==> config.mk <==
export PLATFORM = ihp-sg13g2
export DESIGN_NAME = int_issue_select
export DESIGN_NICKNAME = d
export VERILOG_FILES = /design/src/rtl/mips_core_pkg.sv /design/src/rtl/int_issue_select_rr_arbiter.sv /design/src/rtl/int_issue_select.sv
export SDC_FILE = /design/constraint.sdc
export NUM_CORES = 1
export LEC_CHECK = 0
export BUFFER_PORTS_ARGS = -buffer_cell sg13g2_buf_4
export CORE_MARGIN = 20
export CORE_UTILIZATION = 25
export CTS_CLUSTER_DIAMETER = 150
export DETAILED_ROUTE_END_ITERATION = 8
export GPL_TIMING_DRIVEN = 0
export PLACE_DENSITY = 0.54
export REMOVE_ABC_BUFFERS = 1
export SYNTH_ARGS = -nofsm -noshare
export SYNTH_HDL_FRONTEND = slang
export SYNTH_SLANG_ARGS = --single-unit
==> constraint.sdc <==
create_clock -name clk -period 2.05 [get_ports clk]
set_input_delay 0.1025 -clock clk [delete_from_list [all_inputs] [get_ports clk]]
set_output_delay 0.1025 -clock clk [all_outputs]
set_load 0.1 [all_outputs]
==> src/rtl/mips_core_pkg.sv <==
// Shared integer-pipeline types: ALU control, branch outcome and the issue-queue entry record.
package mips_core_pkg;

    localparam int PREG_IDX_W = 6;
    localparam int DATA_W_P   = 32;
    localparam int ADDR_W_P   = 32;
    localparam int AL_IDX_W   = 5;

    typedef enum logic [3:0] {
        ALU_ADD  = 4'd0,
        ALU_SUB  = 4'd1,
        ALU_AND  = 4'd2,
        ALU_OR   = 4'd3,
        ALU_XOR  = 4'd4,
        ALU_NOR  = 4'd5,
        ALU_SLT  = 4'd6,
        ALU_SLTU = 4'd7,
        ALU_SLL  = 4'd8,
        ALU_SRL  = 4'd9,
        ALU_SRA  = 4'd10,
        ALU_LUI  = 4'd11,
        ALU_PASS = 4'd12
    } AluCtl;

    typedef enum logic [0:0] {
        NOT_TAKEN = 1'b0,
        TAKEN     = 1'b1
    } BranchOutcome;

    typedef struct packed {
        logic [PREG_IDX_W-1:0] src1;
        logic [PREG_IDX_W-1:0] src2;
        logic [DATA_W_P-1:0]   imm;
        AluCtl                 alu_ctl;
        logic                  is_branch;
        BranchOutcome          prediction;
        logic [ADDR_W_P-1:0]   recovery;
        logic                  uses_rs;
        logic                  uses_rt;
        logic                  uses_imm;
        logic [AL_IDX_W-1:0]   al_id;
    } int_issue_entry_t;

    // Idle dispatch register contents: everything zero except the static "taken" prediction.
    function automatic int_issue_entry_t entry_reset_value();
        int_issue_entry_t e;
        e            = '0;
        e.prediction = TAKEN;
        return e;
    endfunction

endpackage

==> src/rtl/int_issue_select_rr_arbiter.sv <==
// Round-robin arbiter: rotates the request vector by ptr (double-width shift) and priority-encodes it.
module rr_arbiter #(
    parameter int N     = 8,
    parameter int IDX_W = $clog2(N)
) (
    input  logic [N-1:0]     req,
    input  logic [IDX_W-1:0] ptr,
    output logic [N-1:0]     grant,
    output logic [IDX_W-1:0] idx,
    output logic             any
);

    logic [N-1:0]     rot_s;
    logic [IDX_W-1:0] off_s;

    // Lowest set bit of the rotated vector is the first requester at or after ptr.
    always_comb begin
        rot_s = N'({req, req} >> ptr);
        off_s = '0;
        for (int k = N - 1; k >= 0; k--) begin
            if (rot_s[k]) begin
                off_s = IDX_W'(k);
            end else begin
                off_s = off_s;
            end
        end
        any   = |req;
        idx   = ptr + off_s;
        grant = '0;
        if (any) begin
            grant[idx] = 1'b1;
        end else begin
            grant = '0;
        end
    end

endmodule

==> src/rtl/int_issue_select.sv <==
// Integer issue select/dispatch: round-robin pick of a ready entry into a valid/ready output register.
// Optional same-cycle writeback wakeup bypass: define ISSUE_SEL_WAKEUP_BYPASS_EN.
module int_issue_select
    import mips_core_pkg::*;
#(
    parameter int QUEUE_SIZE = 8,
    parameter int PREG_IDX   = PREG_IDX_W,
    parameter int DATA_W     = DATA_W_P,
    parameter int ADDR_W     = ADDR_W_P,
    parameter int AL_IDX     = AL_IDX_W
) (
    input  logic                         clk,
    input  logic                         rst,
    input  logic                         flush,
    input  logic [QUEUE_SIZE-1:0]        q_occupied,
    input  logic [QUEUE_SIZE-1:0]        q_rdy1,
    input  logic [QUEUE_SIZE-1:0]        q_rdy2,
    input  logic [QUEUE_SIZE*PREG_IDX-1:0] q_src1,
    input  logic [QUEUE_SIZE*PREG_IDX-1:0] q_src2,
    input  logic [QUEUE_SIZE*DATA_W-1:0] q_imm,
    input  AluCtl                        q_alu_ctl [QUEUE_SIZE],
    input  logic [QUEUE_SIZE-1:0]        q_is_branch,
    input  BranchOutcome                 q_prediction [QUEUE_SIZE],
    input  logic [QUEUE_SIZE*ADDR_W-1:0] q_recovery,
    input  logic [QUEUE_SIZE-1:0]        q_uses_rs,
    input  logic [QUEUE_SIZE-1:0]        q_uses_rt,
    input  logic [QUEUE_SIZE-1:0]        q_uses_imm,
    input  logic [QUEUE_SIZE*AL_IDX-1:0] q_al_id,
    input  logic                         wb_valid,
    input  logic [PREG_IDX-1:0]          wb_tag,
    output logic [QUEUE_SIZE-1:0]        grant_clear,
    output logic                         out_valid,
    input  logic                         out_ready,
    output logic [PREG_IDX-1:0]          out_src1,
    output logic [PREG_IDX-1:0]          out_src2,
    output logic [DATA_W-1:0]            out_imm,
    output AluCtl                        out_alu_ctl,
    output logic                         out_is_branch,
    output BranchOutcome                 out_prediction,
    output logic [ADDR_W-1:0]            out_recovery,
    output logic                         out_uses_rs,
    output logic                         out_uses_rt,
    output logic                         out_uses_imm,
    output logic [AL_IDX-1:0]            out_al_id
);

    localparam int IDX_W = $clog2(QUEUE_SIZE);

    int_issue_entry_t        entry_s [QUEUE_SIZE];
    logic [QUEUE_SIZE-1:0]   rdy1_eff_s;
    logic [QUEUE_SIZE-1:0]   rdy2_eff_s;
    logic [QUEUE_SIZE-1:0]   req_s;
    logic [QUEUE_SIZE-1:0]   grant_s;
    logic [IDX_W-1:0]        sel_s;
    logic                    any_s;
    logic                    slot_free_s;
    logic                    fire_s;

    int_issue_entry_t        out_entry_d, out_entry_q;
    logic                    out_valid_d, out_valid_q;
    logic [IDX_W-1:0]        rr_ptr_d, rr_ptr_q;

    // Unflatten the queue's per-entry fields into entry records.
    always_comb begin
        for (int i = 0; i < QUEUE_SIZE; i++) begin
            entry_s[i].src1       = q_src1[i*PREG_IDX +: PREG_IDX];
            entry_s[i].src2       = q_src2[i*PREG_IDX +: PREG_IDX];
            entry_s[i].imm        = q_imm[i*DATA_W +: DATA_W];
            entry_s[i].alu_ctl    = q_alu_ctl[i];
            entry_s[i].is_branch  = q_is_branch[i];
            entry_s[i].prediction = q_prediction[i];
            entry_s[i].recovery   = q_recovery[i*ADDR_W +: ADDR_W];
            entry_s[i].uses_rs    = q_uses_rs[i];
            entry_s[i].uses_rt    = q_uses_rt[i];
            entry_s[i].uses_imm   = q_uses_imm[i];
            entry_s[i].al_id      = q_al_id[i*AL_IDX +: AL_IDX];
        end
    end

`ifdef ISSUE_SEL_WAKEUP_BYPASS_EN
    // A matching writeback tag this cycle counts as ready, so the consumer can issue immediately.
    always_comb begin
        for (int i = 0; i < QUEUE_SIZE; i++) begin
            rdy1_eff_s[i] = q_rdy1[i] |
                            (wb_valid & q_uses_rs[i] & (q_src1[i*PREG_IDX +: PREG_IDX] == wb_tag));
            rdy2_eff_s[i] = q_rdy2[i] |
                            (wb_valid & q_uses_rt[i] & (q_src2[i*PREG_IDX +: PREG_IDX] == wb_tag));
        end
    end
`else
    logic unused_wb_s;
    assign unused_wb_s = ^{wb_valid, wb_tag};
    assign rdy1_eff_s  = q_rdy1;
    assign rdy2_eff_s  = q_rdy2;
`endif

    assign req_s = q_occupied & rdy1_eff_s & rdy2_eff_s;

    rr_arbiter #(
        .N     (QUEUE_SIZE),
        .IDX_W (IDX_W)
    ) u_rr_arbiter (
        .req   (req_s),
        .ptr   (rr_ptr_q),
        .grant (grant_s),
        .idx   (sel_s),
        .any   (any_s)
    );

    // Fire decision and next-state; grant_clear is suppressed under reset so the queue frees nothing.
    always_comb begin
        slot_free_s = ~out_valid_q | out_ready;
        fire_s      = slot_free_s & any_s & ~flush & ~rst;
        out_entry_d = out_entry_q;
        out_valid_d = out_valid_q;
        rr_ptr_d    = rr_ptr_q;
        if (fire_s) begin
            grant_clear = grant_s;
            out_entry_d = entry_s[sel_s];
            out_valid_d = 1'b1;
            rr_ptr_d    = sel_s + IDX_W'(1);
        end else if (flush | out_ready) begin
            grant_clear = '0;
            out_valid_d = 1'b0;
        end else begin
            grant_clear = '0;
        end
    end

    // Dispatch register and round-robin pointer.
    always_ff @(posedge clk) begin
        if (rst) begin
            out_valid_q <= 1'b0;
            rr_ptr_q    <= '0;
            out_entry_q <= entry_reset_value();
        end else begin
            out_valid_q <= out_valid_d;
            rr_ptr_q    <= rr_ptr_d;
            out_entry_q <= out_entry_d;
        end
    end

    assign out_valid      = out_valid_q;
    assign out_src1       = out_entry_q.src1;
    assign out_src2       = out_entry_q.src2;
    assign out_imm        = out_entry_q.imm;
    assign out_alu_ctl    = out_entry_q.alu_ctl;
    assign out_is_branch  = out_entry_q.is_branch;
    assign out_prediction = out_entry_q.prediction;
    assign out_recovery   = out_entry_q.recovery;
    assign out_uses_rs    = out_entry_q.uses_rs;
    assign out_uses_rt    = out_entry_q.uses_rt;
    assign out_uses_imm   = out_entry_q.uses_imm;
    assign out_al_id      = out_entry_q.al_id;

endmodule

After elaboration in Yosys (flattened, before gate mapping)
Cells that the tools add are included.
{"block": "totals", "reg_bits": 94, "latch_bits": 0, "ramBits": 0, "romBits": 0, "inputBits": 755, "out_inout_bits": 99, "word_cells": 50, "mem_count": 0}
{"block": "classes", "n_addsub": 2, "n_mul": 0, "n_div": 0, "n_lt_le_gt_ge": 3, "eq_ne": 0, "shifts": 1, "mux": 17, "bitwise_logic": 11, "reduce_logical": 3}
{"cell": "binary-select mux 90 bit (select 3 bit)", "count": 1}
{"cell": "two-way mux 90 bit", "count": 2}
{"cell": "two-way mux 3 bit", "count": 8}
{"cell": "bitwise AND 8 bit", "count": 2}
{"cell": "two-way mux 8 bit", "count": 2}
{"cell": ">> shifter 16 x 3 -> 8 bit", "count": 1}
{"cell": "OR reduction 8 bit", "count": 1}
{"cell": "greater-or-equal comparator 4 bit, second input constant", "count": 1}
{"cell": "less-than comparator 3 x 4 -> 1 bit, second input constant", "count": 1}
{"cell": "NOT 3 -> 4 bit", "count": 1}
{"cell": "adder 3 x 1 -> 3 bit, second input constant", "count": 1}
{"cell": "adder 3 bit", "count": 1}
{"cell": "bitwise AND 1 bit", "count": 3}
{"cell": "demux 1 bit (select 3 bit)", "count": 1}
{"cell": "greater-or-equal comparator 3 x 1 -> 1 bit, second input constant", "count": 1}
{"cell": "two-way mux 1 bit", "count": 3}
{"cell": "NOT 1 bit", "count": 3}
{"cell": "OR 1 bit", "count": 2}
{"cell": "nonzero test 2 bit", "count": 1}
{"cell": "logical AND 1 bit", "count": 1}

Logic depth before layout (Yosys ltp)
Gate-level depths: netlist of run 1.
{"block": "depth", "depth_word": 18, "ltp_mapped": 19, "ltp_nobuf": 11}

Modules after synthesis
From an unflattened synthesis of run 1, not the netlist that was laid out.
{"block": "hier_totals", "hier_cells": 1493, "area_unflattened_um2": 19377.7}
{"module": "int_issue_select", "n_inst": 1, "cells_each": 1359, "area_each_um2": 17805.0, "seq_area_each_um2": 4604.9}
{"module": "rr_arbiter", "n_inst": 1, "cells_each": 134, "area_each_um2": 1572.7, "seq_area_each_um2": 0.0}

Worst setup path after synthesis of run 1
Ideal clock, no wire load.
{"block": "synth_timing", "kind": "register -> output", "from": "register rr_ptr_q[1]", "to": "output port grant_clear[0]", "arrival_ns": 2.946, "required_ns": 1.947, "setup_slack_ns": -0.998, "stages_incl_launch_ff": 15, "n_path_buf": 6, "cell_sequence": "dfrbpq_1 > buf_8 > inv_4 > buf_4 > mux4_1 > mux2_1 > a21o_1 > buf_4 > a21o_1 > buf_8 > o21ai_1 > xnor2_1 > buf_8 > buf_1 > nor4_1"}
{"block": "synth_via", "elab_chain_cells": 16, "elab_cells_between_ends": 17, "cone_classes": "add/sub (1); order compare (2); shift (1); mux (12); reduce/logical (1)"}
{"element": "start: declaration", "line_no": "int_issue_select.sv:61", "text": "logic [IDX_W-1:0] rr_ptr_d, rr_ptr_q;"}
{"element": "start signal: assignment", "line_no": "int_issue_select.sv:138", "text": "rr_ptr_q <= rr_ptr_d;"}
{"element": ">> shifter 16 x 3 -> 8 bit", "line_no": "int_issue_select_rr_arbiter.sv:18", "text": "rot_s = N'({req, req} >> ptr);"}
{"element": "two-way mux 3 bit (8 in a row)", "line_no": "int_issue_select_rr_arbiter.sv:21", "text": "if (rot_s[k]) begin"}
{"element": "adder 3 bit (*)", "line_no": "int_issue_select_rr_arbiter.sv:28", "text": "idx = ptr + off_s;"}
{"element": "less-than comparator 3 x 4 -> 1 bit (implied by the code) / greater-or-equal comparator 3 x 1 -> 1 bit (equally long branches)", "line_no": "int_issue_select_rr_arbiter.sv:31", "text": "grant[idx] = 1'b1;"}
{"element": "logical AND 1 bit (implied by the code)", "line_no": "int_issue_select_rr_arbiter.sv:31"}
{"element": "two-way mux 1 bit (implied by the code)", "line_no": "int_issue_select_rr_arbiter.sv:31"}
{"element": "demux 1 bit (select 3 bit) (*)", "line_no": "int_issue_select_rr_arbiter.sv:31"}
{"element": "two-way mux 8 bit (*)", "line_no": "int_issue_select_rr_arbiter.sv:30", "text": "if (any) begin"}
{"element": "two-way mux 8 bit (*)", "line_no": "int_issue_select.sv:117", "text": "if (fire_s) begin"}
{"element": "end: declaration", "line_no": "int_issue_select.sv:31", "text": "output logic [QUEUE_SIZE-1:0] grant_clear,"}
Mark *: on every way between the ends. The rest lies on a longest branch, timed or not.

Final worst setup path of run 1
{"block": "layout_timing", "from": "register rr_ptr_q[0]", "to": "register out_entry_q (netlist bit out_imm[24])"}
{"block": "layout_via", "elab_chain_cells": 14}
{"element": ">> shifter 16 x 3 -> 8 bit", "line_no": "int_issue_select_rr_arbiter.sv:18"}
{"element": "two-way mux 3 bit (8 in a row)", "line_no": "int_issue_select_rr_arbiter.sv:21"}
{"element": "adder 3 bit (*)", "line_no": "int_issue_select_rr_arbiter.sv:28"}
{"element": "NOT 3 -> 4 bit (implied by the code) (*)", "line_no": "int_issue_select.sv:119", "text": "out_entry_d = entry_s[sel_s];"}
{"element": "binary-select mux 90 bit (select 3 bit) (*)", "line_no": "int_issue_select.sv:119"}
{"element": "two-way mux 90 bit (implied by the code) (*) (2 in a row)", "line_no": "int_issue_select.sv:119"}
{"element": "end signal: assignment", "line_no": "int_issue_select.sv:135", "text": "out_entry_q <= entry_reset_value();"}
{"element": "end signal: assignment", "line_no": "int_issue_select.sv:139", "text": "out_entry_q <= out_entry_d;"}
{"element": "end: declaration", "line_no": "int_issue_select.sv:59", "text": "int_issue_entry_t out_entry_d, out_entry_q;"}
Mark *: on every way between the ends. The rest lies on a longest branch, timed or not. The select of a mux whose other input is x is not followed.
A chain may end at the register's enable or synchronous reset.

==> results of run 1 <==
## final cells by class
cell class              count  area [sq um]
inverters                   9          85.3
repair buffers           1381         21900
clock buffers              17           771
diodes                      1          5.44
flip-flops and latches     94          4610
fillers                  6987         62200
tie cells                  94           682
multi-input cells        2169         21400
clock inverters             2          10.9
## worst paths after layout
kind	from	cells after the start	end
max	rr_ptr_q[0]	25	out_imm[24]
min	q_src2[3]	3	out_src2[3]
max reg2reg	rr_ptr_q[0]	25	out_imm[24]
min reg2reg	out_alu_ctl[3]	2	out_alu_ctl[3]
## power groups by stage
stage                     clock network [W]  logic [W]  registers [W]
after detailed placement                  0     0.0121        0.00343
after floorplan                           0    0.00540        0.00478
after global routing                0.00208     0.0179        0.00345
after CTS                           0.00199     0.0163        0.00341
final                               0.00196     0.0169        0.00342
after global placement                    0    0.00980        0.00332
## sequential cells by signal, summed over array words and instances (netlist names)
name,count
out_uses_rt,1
out_alu_ctl,4
out_prediction,1
out_uses_imm,1
out_valid,1
rr_ptr_q,3
out_recovery,32
out_imm,32
out_src1,6
out_src2,6
out_al_id,5
out_uses_rs,1
out_is_branch,1
## Yosys cell counts, drive strengths merged
cell,n,area share
nor2b,7,0.0024
nand2,570,0.15
inv,9,0.0021
a21oi,148,0.048
buf,266,0.095
a21o,5,0.0023
nor4,45,0.020
mux4,12,0.016
or3,1,0.00045
nor3,14,0.0045
or4,44,0.023
nand2b,102,0.033
nand3b,3,0.0014
a22oi,60,0.023
o21ai,246,0.079
nand4,8,0.0031
xnor2,5,0.0026
and3,9,0.0041
or2,14,0.0045
nand3,329,0.11
dfrbpq,94,0.16
xor2,1,0.00051
tiehi,1,0.00026
mux2,144,0.093
a221oi,50,0.026
and2,46,0.015
nor2,276,0.071
and4,30,0.015
## logic make-up after synthesis
group / Yosys count
muxes: 156
AOI/OAI and AO/OA: 509
buffers and inverters: 275
other: 1
and+or+nand+nor: 1498
xor gates and xnor gates: 6
DFF: 94
## worst reg2reg max path, stage delays in order (launching register included)
cell and delay, ns:
dfrbpq_2 0.23, buf_8 0.10, buf_16 0.08, buf_16 0.06
and2_1 0.08, a221oi_1 0.07, buf_2 0.12, buf_8 0.08
buf_1 0.07, a22oi_1 0.11, nand2_1 0.09, a22oi_1 0.13
buf_2 0.12, nor3_2 0.04, o21ai_1 0.15, buf_1 0.12
xor2_1 0.15, buf_4 0.15, buf_8 0.08, buf_16 0.07
buf_16 0.06, nand2_2 0.11, buf_8 0.15, buf_16 0.09
or4_1 0.20, nand3_1 0.04
## per-stage QoR
| stage | power (W) | util | std cells |
|---|---|---|---|
| 3_5_place_dp | 0.0155 | 0.369 | 3586 |
| 4_1_cts | 0.0217 | 0.435 | 3741 |
| 6_report | 0.0222 | 0.442 | 3767 |
| 5_1_grt | 0.0234 | 0.442 | 3766 |
| 2_1_floorplan | 0.0102 | - | 2366 |
| 3_3_place_gp | 0.0131 | 0.345 | 3212 |
## repair_timing
item / 4_1_cts / 5_1_grt
setup endpoints to repair: 101 / 100
hold endpoints to repair: 1 / 1
resized for setup: 785 / 121
hold buffers: 1 / 1
pin swaps: 201 / 87
setup buffers: 159 / 50
gates cloned: 0 / 0
## routing by layer
| metal | global-route usage | share of wire |
|---|---|---|
| Metal2 | 0.330 | 0.48 |
| Metal3 | 0.248 | 0.47 |
| Metal4 | 0.00681 | 0.047 |
| Metal5 | 0.0000956 | 0.00088 |
==> results.toml, run 1 <==
[critical_path]
cpMostUsedCell = "buf_16"
crit_family = "buffers and inverters"
crit_fanout = 8
slowest_stage = "dfrbpq_2"
cp.required_ns = 2.17
crit_type = "register to register"
path_buf_inv = 14
end_kind = "register"
worst_ep_arrival_time_ns = 2.98
crit_path_max_incr_delay_ns = 0.23
r2r_slack_ns = -0.81
crit_path_start_kind = "register"

[power]
switching_share = 0.443
cellPowerDensity_nw_per_um2 = 451
power_switching_w = 0.00985
p_seq_frac = 0.154
leakagePower_nw = 4350
clock_power_share = 0.088
combPwrFrac = 0.758
p_int_w = 0.0124
ir_drop_mv = 12.8

[yosys]
syn_inst = 2539
ys_seq_area_frac = 0.163
synth_comb_area_leader = "simple AND/OR/NAND/NOR gates"
ys_types = 37
synth-seq-cells = 94
yosysWarnings = 1
synth-xor-area-share = 0.00309
synth-simple-area-share = 0.450
synth.area.mux_share = 0.109
postSynthAreaPerCell_sq_um = 11.1
synth_compound_gate_area_share = 0.178
syn_area_sq_um = 28200

[detailed_routing]
ant_nets = 0
viasPerCell = 6.33
drc = 0
wire_per_inst_microns = 43.3
first_iter_violations = 1666
firstDrtPassIters = 4
routed-wl-metal3_microns = 77400
finalWirelength_microns = 163000
metal4WireLength_microns = 7620
vias = 23800
metal2_length_microns = 78000

[outcome]
status = "finished with violations"
violations = "max-fanout violations, negative setup slack"

[floorplanning]
taps = 0
core_sq_um = 112000
die_w_microns = 376
start_util = 0.253
rows = 88
die_area_sq_um = 141000
pin_count = 854
die_h_microns = 376

[placement]
gp_congestion = 0.665
dpl_cell_area_sq_um = 41200
buffer_ports.inserted = 846
pre_cts_ws_ns = -3.72
detailed_place_hpwl_microns = 135000

[timing]
tns_ns = -66.55
slew_violations = 0
setup_ws_ns = -0.808
max_slew_margin = 0.810
setup_violations = 100
hold_ws_ns = 0.0982
grt_setup_unrepaired = "true"
skew_ns = 0.0246
fmax_mhz = 350
hold_viol = 0
drv_fanout = 1
fin_crit_ns = 2.86
fin_crit_sh = 1.39
worst_pin_slew_ns = 0.477

[clocking]
root_buffer = "buf_16"
cts_tree = "done"
cts_made_buffers = 17
path_clk_slew_ns = 0.03
cts_max_level = 4
clk-insertion-delay-late_ns = 0.26
cts_sinks = 94
clk_path_buf_depth = 2

[global_route]
grt_pass1_wl_microns = 218000
antenna_found_initial = 0
first_global_vias = 23200
gr-total-overflow = 0
grt_start_max_net_pins = 17
gr-usage-all-layers = 0.144

[cells_and_area]
final_common_cell = "buf_4"
layout_common_cells = "buf_4, nand2_1, nand3_1, nor2_1, o21ai_1"
fin_area_sq_um = 49400
area_growth_pct = 75.1
layout.nets = 4521
drive_above_1_share = 0.346

[job]
maxCapViolations = 0

[worst_hold_path]
hp-class = "primary input to register"
(Power assumes the default switching activity.)
==> run 2, diff against run 1 <==
--- a/config.mk
+++ b/config.mk
@@ -7,11 +7,11 @@
 export LEC_CHECK = 0
 export BUFFER_PORTS_ARGS = -buffer_cell sg13g2_buf_4
 export CORE_MARGIN = 20
-export CORE_UTILIZATION = 25
+export CORE_UTILIZATION = 46
 export CTS_CLUSTER_DIAMETER = 150
 export DETAILED_ROUTE_END_ITERATION = 8
 export GPL_TIMING_DRIVEN = 0
-export PLACE_DENSITY = 0.54
+export PLACE_DENSITY = 0.86
 export REMOVE_ABC_BUFFERS = 1
 export SYNTH_ARGS = -nofsm -noshare
 export SYNTH_HDL_FRONTEND = slang
==> results.toml, run 2 (synthesis results as in run 1) <==
[outcome]
status = "finished with violations"
violations = "max-fanout violations, negative setup slack"

[cells_and_area]
n_fill_cell = 2091
fin_area_sq_um = 49600
drive_above_1_share = 0.355
antenna_cells = 0
final_common_cell = "buf_4"
layout.nets = 4550
area_growth_pct = 75.9
postLayoutCoreUtil = 0.830
layout_common_cells = "buf_4, nand2_1, nand3_1, o21ai_1, buf_1"

[floorplanning]
start_util = 0.472
core_sq_um = 59800
rows = 64
die_area_sq_um = 82700
die_h_microns = 288
pin_count = 854
taps = 0
die_w_microns = 288

[placement]
buffer_ports.inserted = 846
detailed_place_hpwl_microns = 120000
dpl_cell_area_sq_um = 41200
gp_congestion = 0.690
pre_cts_ws_ns = -3.08

[detailed_routing]
metal2_length_microns = 62500
ant_nets = 0
wire_per_inst_microns = 43.3
first_iter_violations = 3565
finalWirelength_microns = 165000
routed-wl-metal3_microns = 68200
firstDrtPassIters = 5
viasPerCell = 7.44
top_layer = "Metal5"
drc = 0
metal4WireLength_microns = 30300
vias = 28300

[global_route]
antenna_found_initial = 0
gr-total-overflow = 0
grt_pass1_wl_microns = 211000
gr-usage-all-layers = 0.232
first_global_vias = 24400
grt_start_max_net_pins = 17

[clocking]
cts_max_level = 4
clk_path_buf_depth = 2
clk-insertion-delay-late_ns = 0.31
root_buffer = "buf_8"
cts_sinks = 94
path_clk_slew_ns = 0.03
cts_tree = "done"
cts_made_buffers = 17

[timing]
setup_violations = 100
max_slew_margin = 0.852
setup_ws_ns = -0.800
slew_violations = 0
drv_fanout = 1
grt_setup_unrepaired = "true"
hold_viol = 0
tns_ns = -68.72
skew_ns = 0.00616
fmax_mhz = 351
fin_crit_sh = 1.39
worst_pin_slew_ns = 0.371
fin_crit_ns = 2.85

[power]
p_seq_frac = 0.151
leakagePower_nw = 1260
clock_power_share = 0.083
power_w = 0.0228
combPwrFrac = 0.766
ir_drop_mv = 14.2
switching_share = 0.449
cellPowerDensity_nw_per_um2 = 460
p_int_w = 0.0126
power_switching_w = 0.0102

[critical_path]
crit_path_start_kind = "register"
end_kind = "primary output"
worst_ep_arrival_time_ns = 2.75
crit_type = "register to primary output"
cp.required_ns = 1.95
crit_fanout = 8

[job]
maxCapViolations = 0

[worst_hold_path]
hp-class = "primary input to register"
[run 2: through the flow]
step | hold slack, ns | cells
final | 0.0541 | 3795
after CTS | 0.0133 | 3738
after global placement | 0.250 | 3212
after detailed placement | 0.257 | 3581
after floorplan | 0.155 | 2366
after global routing | 0.0305 | 3795
[run 2: worst paths after layout]
check / cells past startpoint / endpoint / slack, ns / start
setup / recovery: 16 / grant_clear[2] / -0.80 / rr_ptr_q[2]
hold / removal: 3 / out_recovery[16] / 0.05 / q_recovery[16]
setup reg to reg: 19 / out_recovery[17] / -0.78 / rr_ptr_q[2]
hold reg to reg: 2 / out_imm[26] / 0.34 / out_imm[26]
[run 2: critical path: stages (launching register included)]
cell      delay, ns
dfrbpq_1       0.21
buf_2          0.17
nand2_1        0.15
nor4_1         0.26
nor4_2         0.15
a221oi_1       0.15
buf_2          0.15
buf_1          0.09
nor3_1         0.05
o21ai_1        0.20
xor2_1         0.25
buf_8          0.14
buf_8          0.07
nand2_2        0.07
buf_8          0.11
nor2_2         0.08
buf_8          0.13
[run 2: repair_timing]
| action | in CTS | in global routing |
|---|---|---|
| hold endpoints to repair | 2 | 0 |
| hold buffers | 2 | 0 |
| setup endpoints to repair | 101 | 101 |
| pin swaps | 213 | 155 |
| setup buffers | 145 | 80 |
| gates resized for setup | 735 | 182 |
[run 2: per-layer routing]
layer / vias up / track usage
Metal5: - / 0.00974
Metal4: 335 / 0.0616
Metal3: 3696 / 0.358
Metal2: 12800 / 0.522
Metal1: 11400 / -
[run 2: final cells by class]
class                   instances  area [sq um]  area share
clock inverters                 2          10.9    0.000219
tie cells                      94           682      0.0137
multi-input cells            2169         21600       0.435
clock buffers                  17           749      0.0151
inverters                       9          68.9     0.00139
repair buffers               1410         21900       0.441
flip-flops and latches         94          4610      0.0929
[run 2: power groups by stage]
stage / Combinational (W) / Clock, W / Sequential [W]
after CTS: 0.0157 / 0.00187 / 0.00340
after global placement: 0.00945 / 0 / 0.00332
after global routing: 0.0180 / 0.00195 / 0.00345
after detailed placement: 0.0115 / 0 / 0.00342
final: 0.0175 / 0.00190 / 0.00343
after floorplan: 0.00540 / 0 / 0.00478
==> run 3, diff against run 2 <==
--- a/config.mk
+++ b/config.mk
@@ -13,6 +13,7 @@
 export GPL_TIMING_DRIVEN = 0
 export PLACE_DENSITY = 0.86
 export REMOVE_ABC_BUFFERS = 1
+export SETUP_SLACK_MARGIN = 0.15
 export SYNTH_ARGS = -nofsm -noshare
 export SYNTH_HDL_FRONTEND = slang
 export SYNTH_SLANG_ARGS = --single-unit
==> constraint.sdc (replaced) <==
create_clock -name clk -period 2.05 [get_ports clk]
set_input_delay 0.205 -clock clk [delete_from_list [all_inputs] [get_ports clk]]
set_output_delay 0.205 -clock clk [all_outputs]
set_load 0.1 [all_outputs]
==> results.toml, run 3 (synthesis results as in run 1) <==
[critical_path]
slowest_stage = "a221oi_1"
r2r_slack_ns = -1.01
crit_type = "register to register"
worst_ep_arrival_time_ns = 3.20
crit_family = "buffers and inverters"
cpMostUsedCell = "buf_16"
cp.required_ns = 2.19
cp-startpoint = "rr_ptr_q[0]"
end_kind = "register"
crit_path_start_kind = "register"
path_buf_inv = 18
r2r-start = "rr_ptr_q[0]"
ff2ff_path_depth = 27
crit_cells = 27
crit_path_max_incr_delay_ns = 0.22
crit_fanout = 8

[floorplanning]
taps = 0
start_util = 0.472
die_area_sq_um = 82700
core_sq_um = 59800
pin_count = 854
die_h_microns = 288
die_w_microns = 288
rows = 64

[global_route]
gr-usage-all-layers = 0.225
grt_start_max_net_pins = 17
gr-total-overflow = 0
first_global_vias = 23900
grt_pass1_wl_microns = 204000
antenna_found_initial = 0

[cells_and_area]
fin_cells = 3764
drive_above_1_share = 0.352
layout_common_cells = "buf_4, nand2_1, nand3_1, o21ai_1, nor2_1"
final_common_cell = "buf_4"
n_fill_cell = 2233
area_growth_pct = 73.1
antenna_cells = 0
layout.nets = 4519

[worst_hold_path]
hold_start = "q_imm[10]"
hp-class = "primary input to register"
hold-path-cell-count = 3

[placement]
dp.cells = 3581
detailed_place_hpwl_microns = 120000
gp_congestion = 0.690
buffer_ports.inserted = 846

[outcome]
violations = "max-fanout violations, negative setup slack"
status = "finished with violations"

[clocking]
path_clk_slew_ns = 0.03
clk_path_buf_depth = 2
cts_sinks = 94
cts_made_buffers = 17
cts_max_level = 4
root_buffer = "buf_8"
cts_tree = "done"
clk-insertion-delay-late_ns = 0.32

[detailed_routing]
viasPerCell = 7.15
finalWirelength_microns = 155000
firstDrtPassIters = 5
drc = 0
ant_nets = 0
vias = 26900
first_iter_violations = 3083
wire_per_inst_microns = 41.1

[timing]
skew_ns = 0.0173
fin_crit_ns = 3.06
max_slew_margin = 0.837
fin_crit_sh = 1.49
grt_setup_unrepaired = "true"
worst_pin_slew_ns = 0.408
setup_ws_ns = -1.01
setup_violations = 100
slew_violations = 0
fmax_mhz = 327
hold_ws_ns = 0.138
drv_fanout = 1
tns_ns = -92.36
hold_viol = 0

[power]
power_w = 0.0219
power_switching_w = 0.00981
p_int_w = 0.0121
switching_share = 0.447
cellPowerDensity_nw_per_um2 = 449
clock_power_share = 0.086
p_seq_frac = 0.156
leakagePower_nw = 1280
combPwrFrac = 0.758
ir_drop_mv = 12.6

[job]
maxCapViolations = 0
==> run 3: changes by cell type in the layout (fill, tap and decap cells not counted), moves of 6 or more <==
cell,previous run,this run
buf_1,227,212
nor2_2,55,34
a21oi_2,23,17
buf_16,98,86
nor2_1,221,242
nand2_1,555,526
a21oi_1,125,131
nand2_2,15,44
==> run 3: power by group through the flow <==
stage	Clock [W]	Sequential [W]	Combinational, W
after floorplan	0	0.00478	0.00540
after global placement	0	0.00332	0.00945
after detailed placement	0	0.00342	0.0115
after CTS	0.00187	0.00340	0.0149
after global routing	0.00195	0.00345	0.0173
final	0.00189	0.00342	0.0166
==> run 3: final cells by class <==
class	count	area (sq um)	area share
Clock buffer	17	749	0.0153
Clock inverter	2	10.9	0.000223
Inverter	9	68.9	0.00141
Multi-Input combinational cell	2169	21500	0.441
Sequential cell	94	4600	0.0943
Tie cell	94	682	0.0140
Timing Repair Buffer	1379	21200	0.434
==> run 3: final timing paths <==
kind | to
setup reg to reg | out_src2[3]
setup / recovery | out_src2[3]
hold reg to reg | out_recovery[13]
hold / removal | out_imm[10]
==> run 3: per-stage QoR <==
| stage | setup slack, ns | instance area [sq um] | utilization |
|---|---|---|---|
| 6_report | -1.01 | 48800 | 0.817 |
| 5_1_grt | -1.14 | 48800 | 0.817 |
| 4_1_cts | -0.893 | 47100 | 0.787 |
| 3_5_place_dp | -3.08 | 41200 | 0.688 |
| 3_3_place_gp | -19.51 | 38500 | 0.643 |
| 2_1_floorplan | -10.70 | 26200 | - |
==> run 3: timing repair <==
| item | 4_1_cts | 5_1_grt |
|---|---|---|
| pin swaps | 155 | 157 |
| hold buffers | 0 | 1 |
| hold endpoints to repair | 0 | 1 |
| setup endpoints to repair | 101 | 101 |
| resized for setup | 665 | 173 |
| setup buffers | 121 | 43 |
==> run 3: layer usage <==
layer	part of all wire	wire length, microns	GRT usage
Metal4	0.16	24800	0.0504
Metal5	0.015	2310	0.00420
Metal2	0.39	60300	0.507
Metal3	0.44	67600	0.358
==> run 3: worst reg2reg max path, delay by kind of cell (launching register included) <==
| family | cells | stage delay (ns) |
|---|---|---|
| flip-flops | 1 | 0.19 |
| AO/OA/AOI/OAI | 6 | 0.85 |
| AND/OR/NAND/NOR | 3 | 0.31 |
| buffers and inverters | 18 | 1.55 |
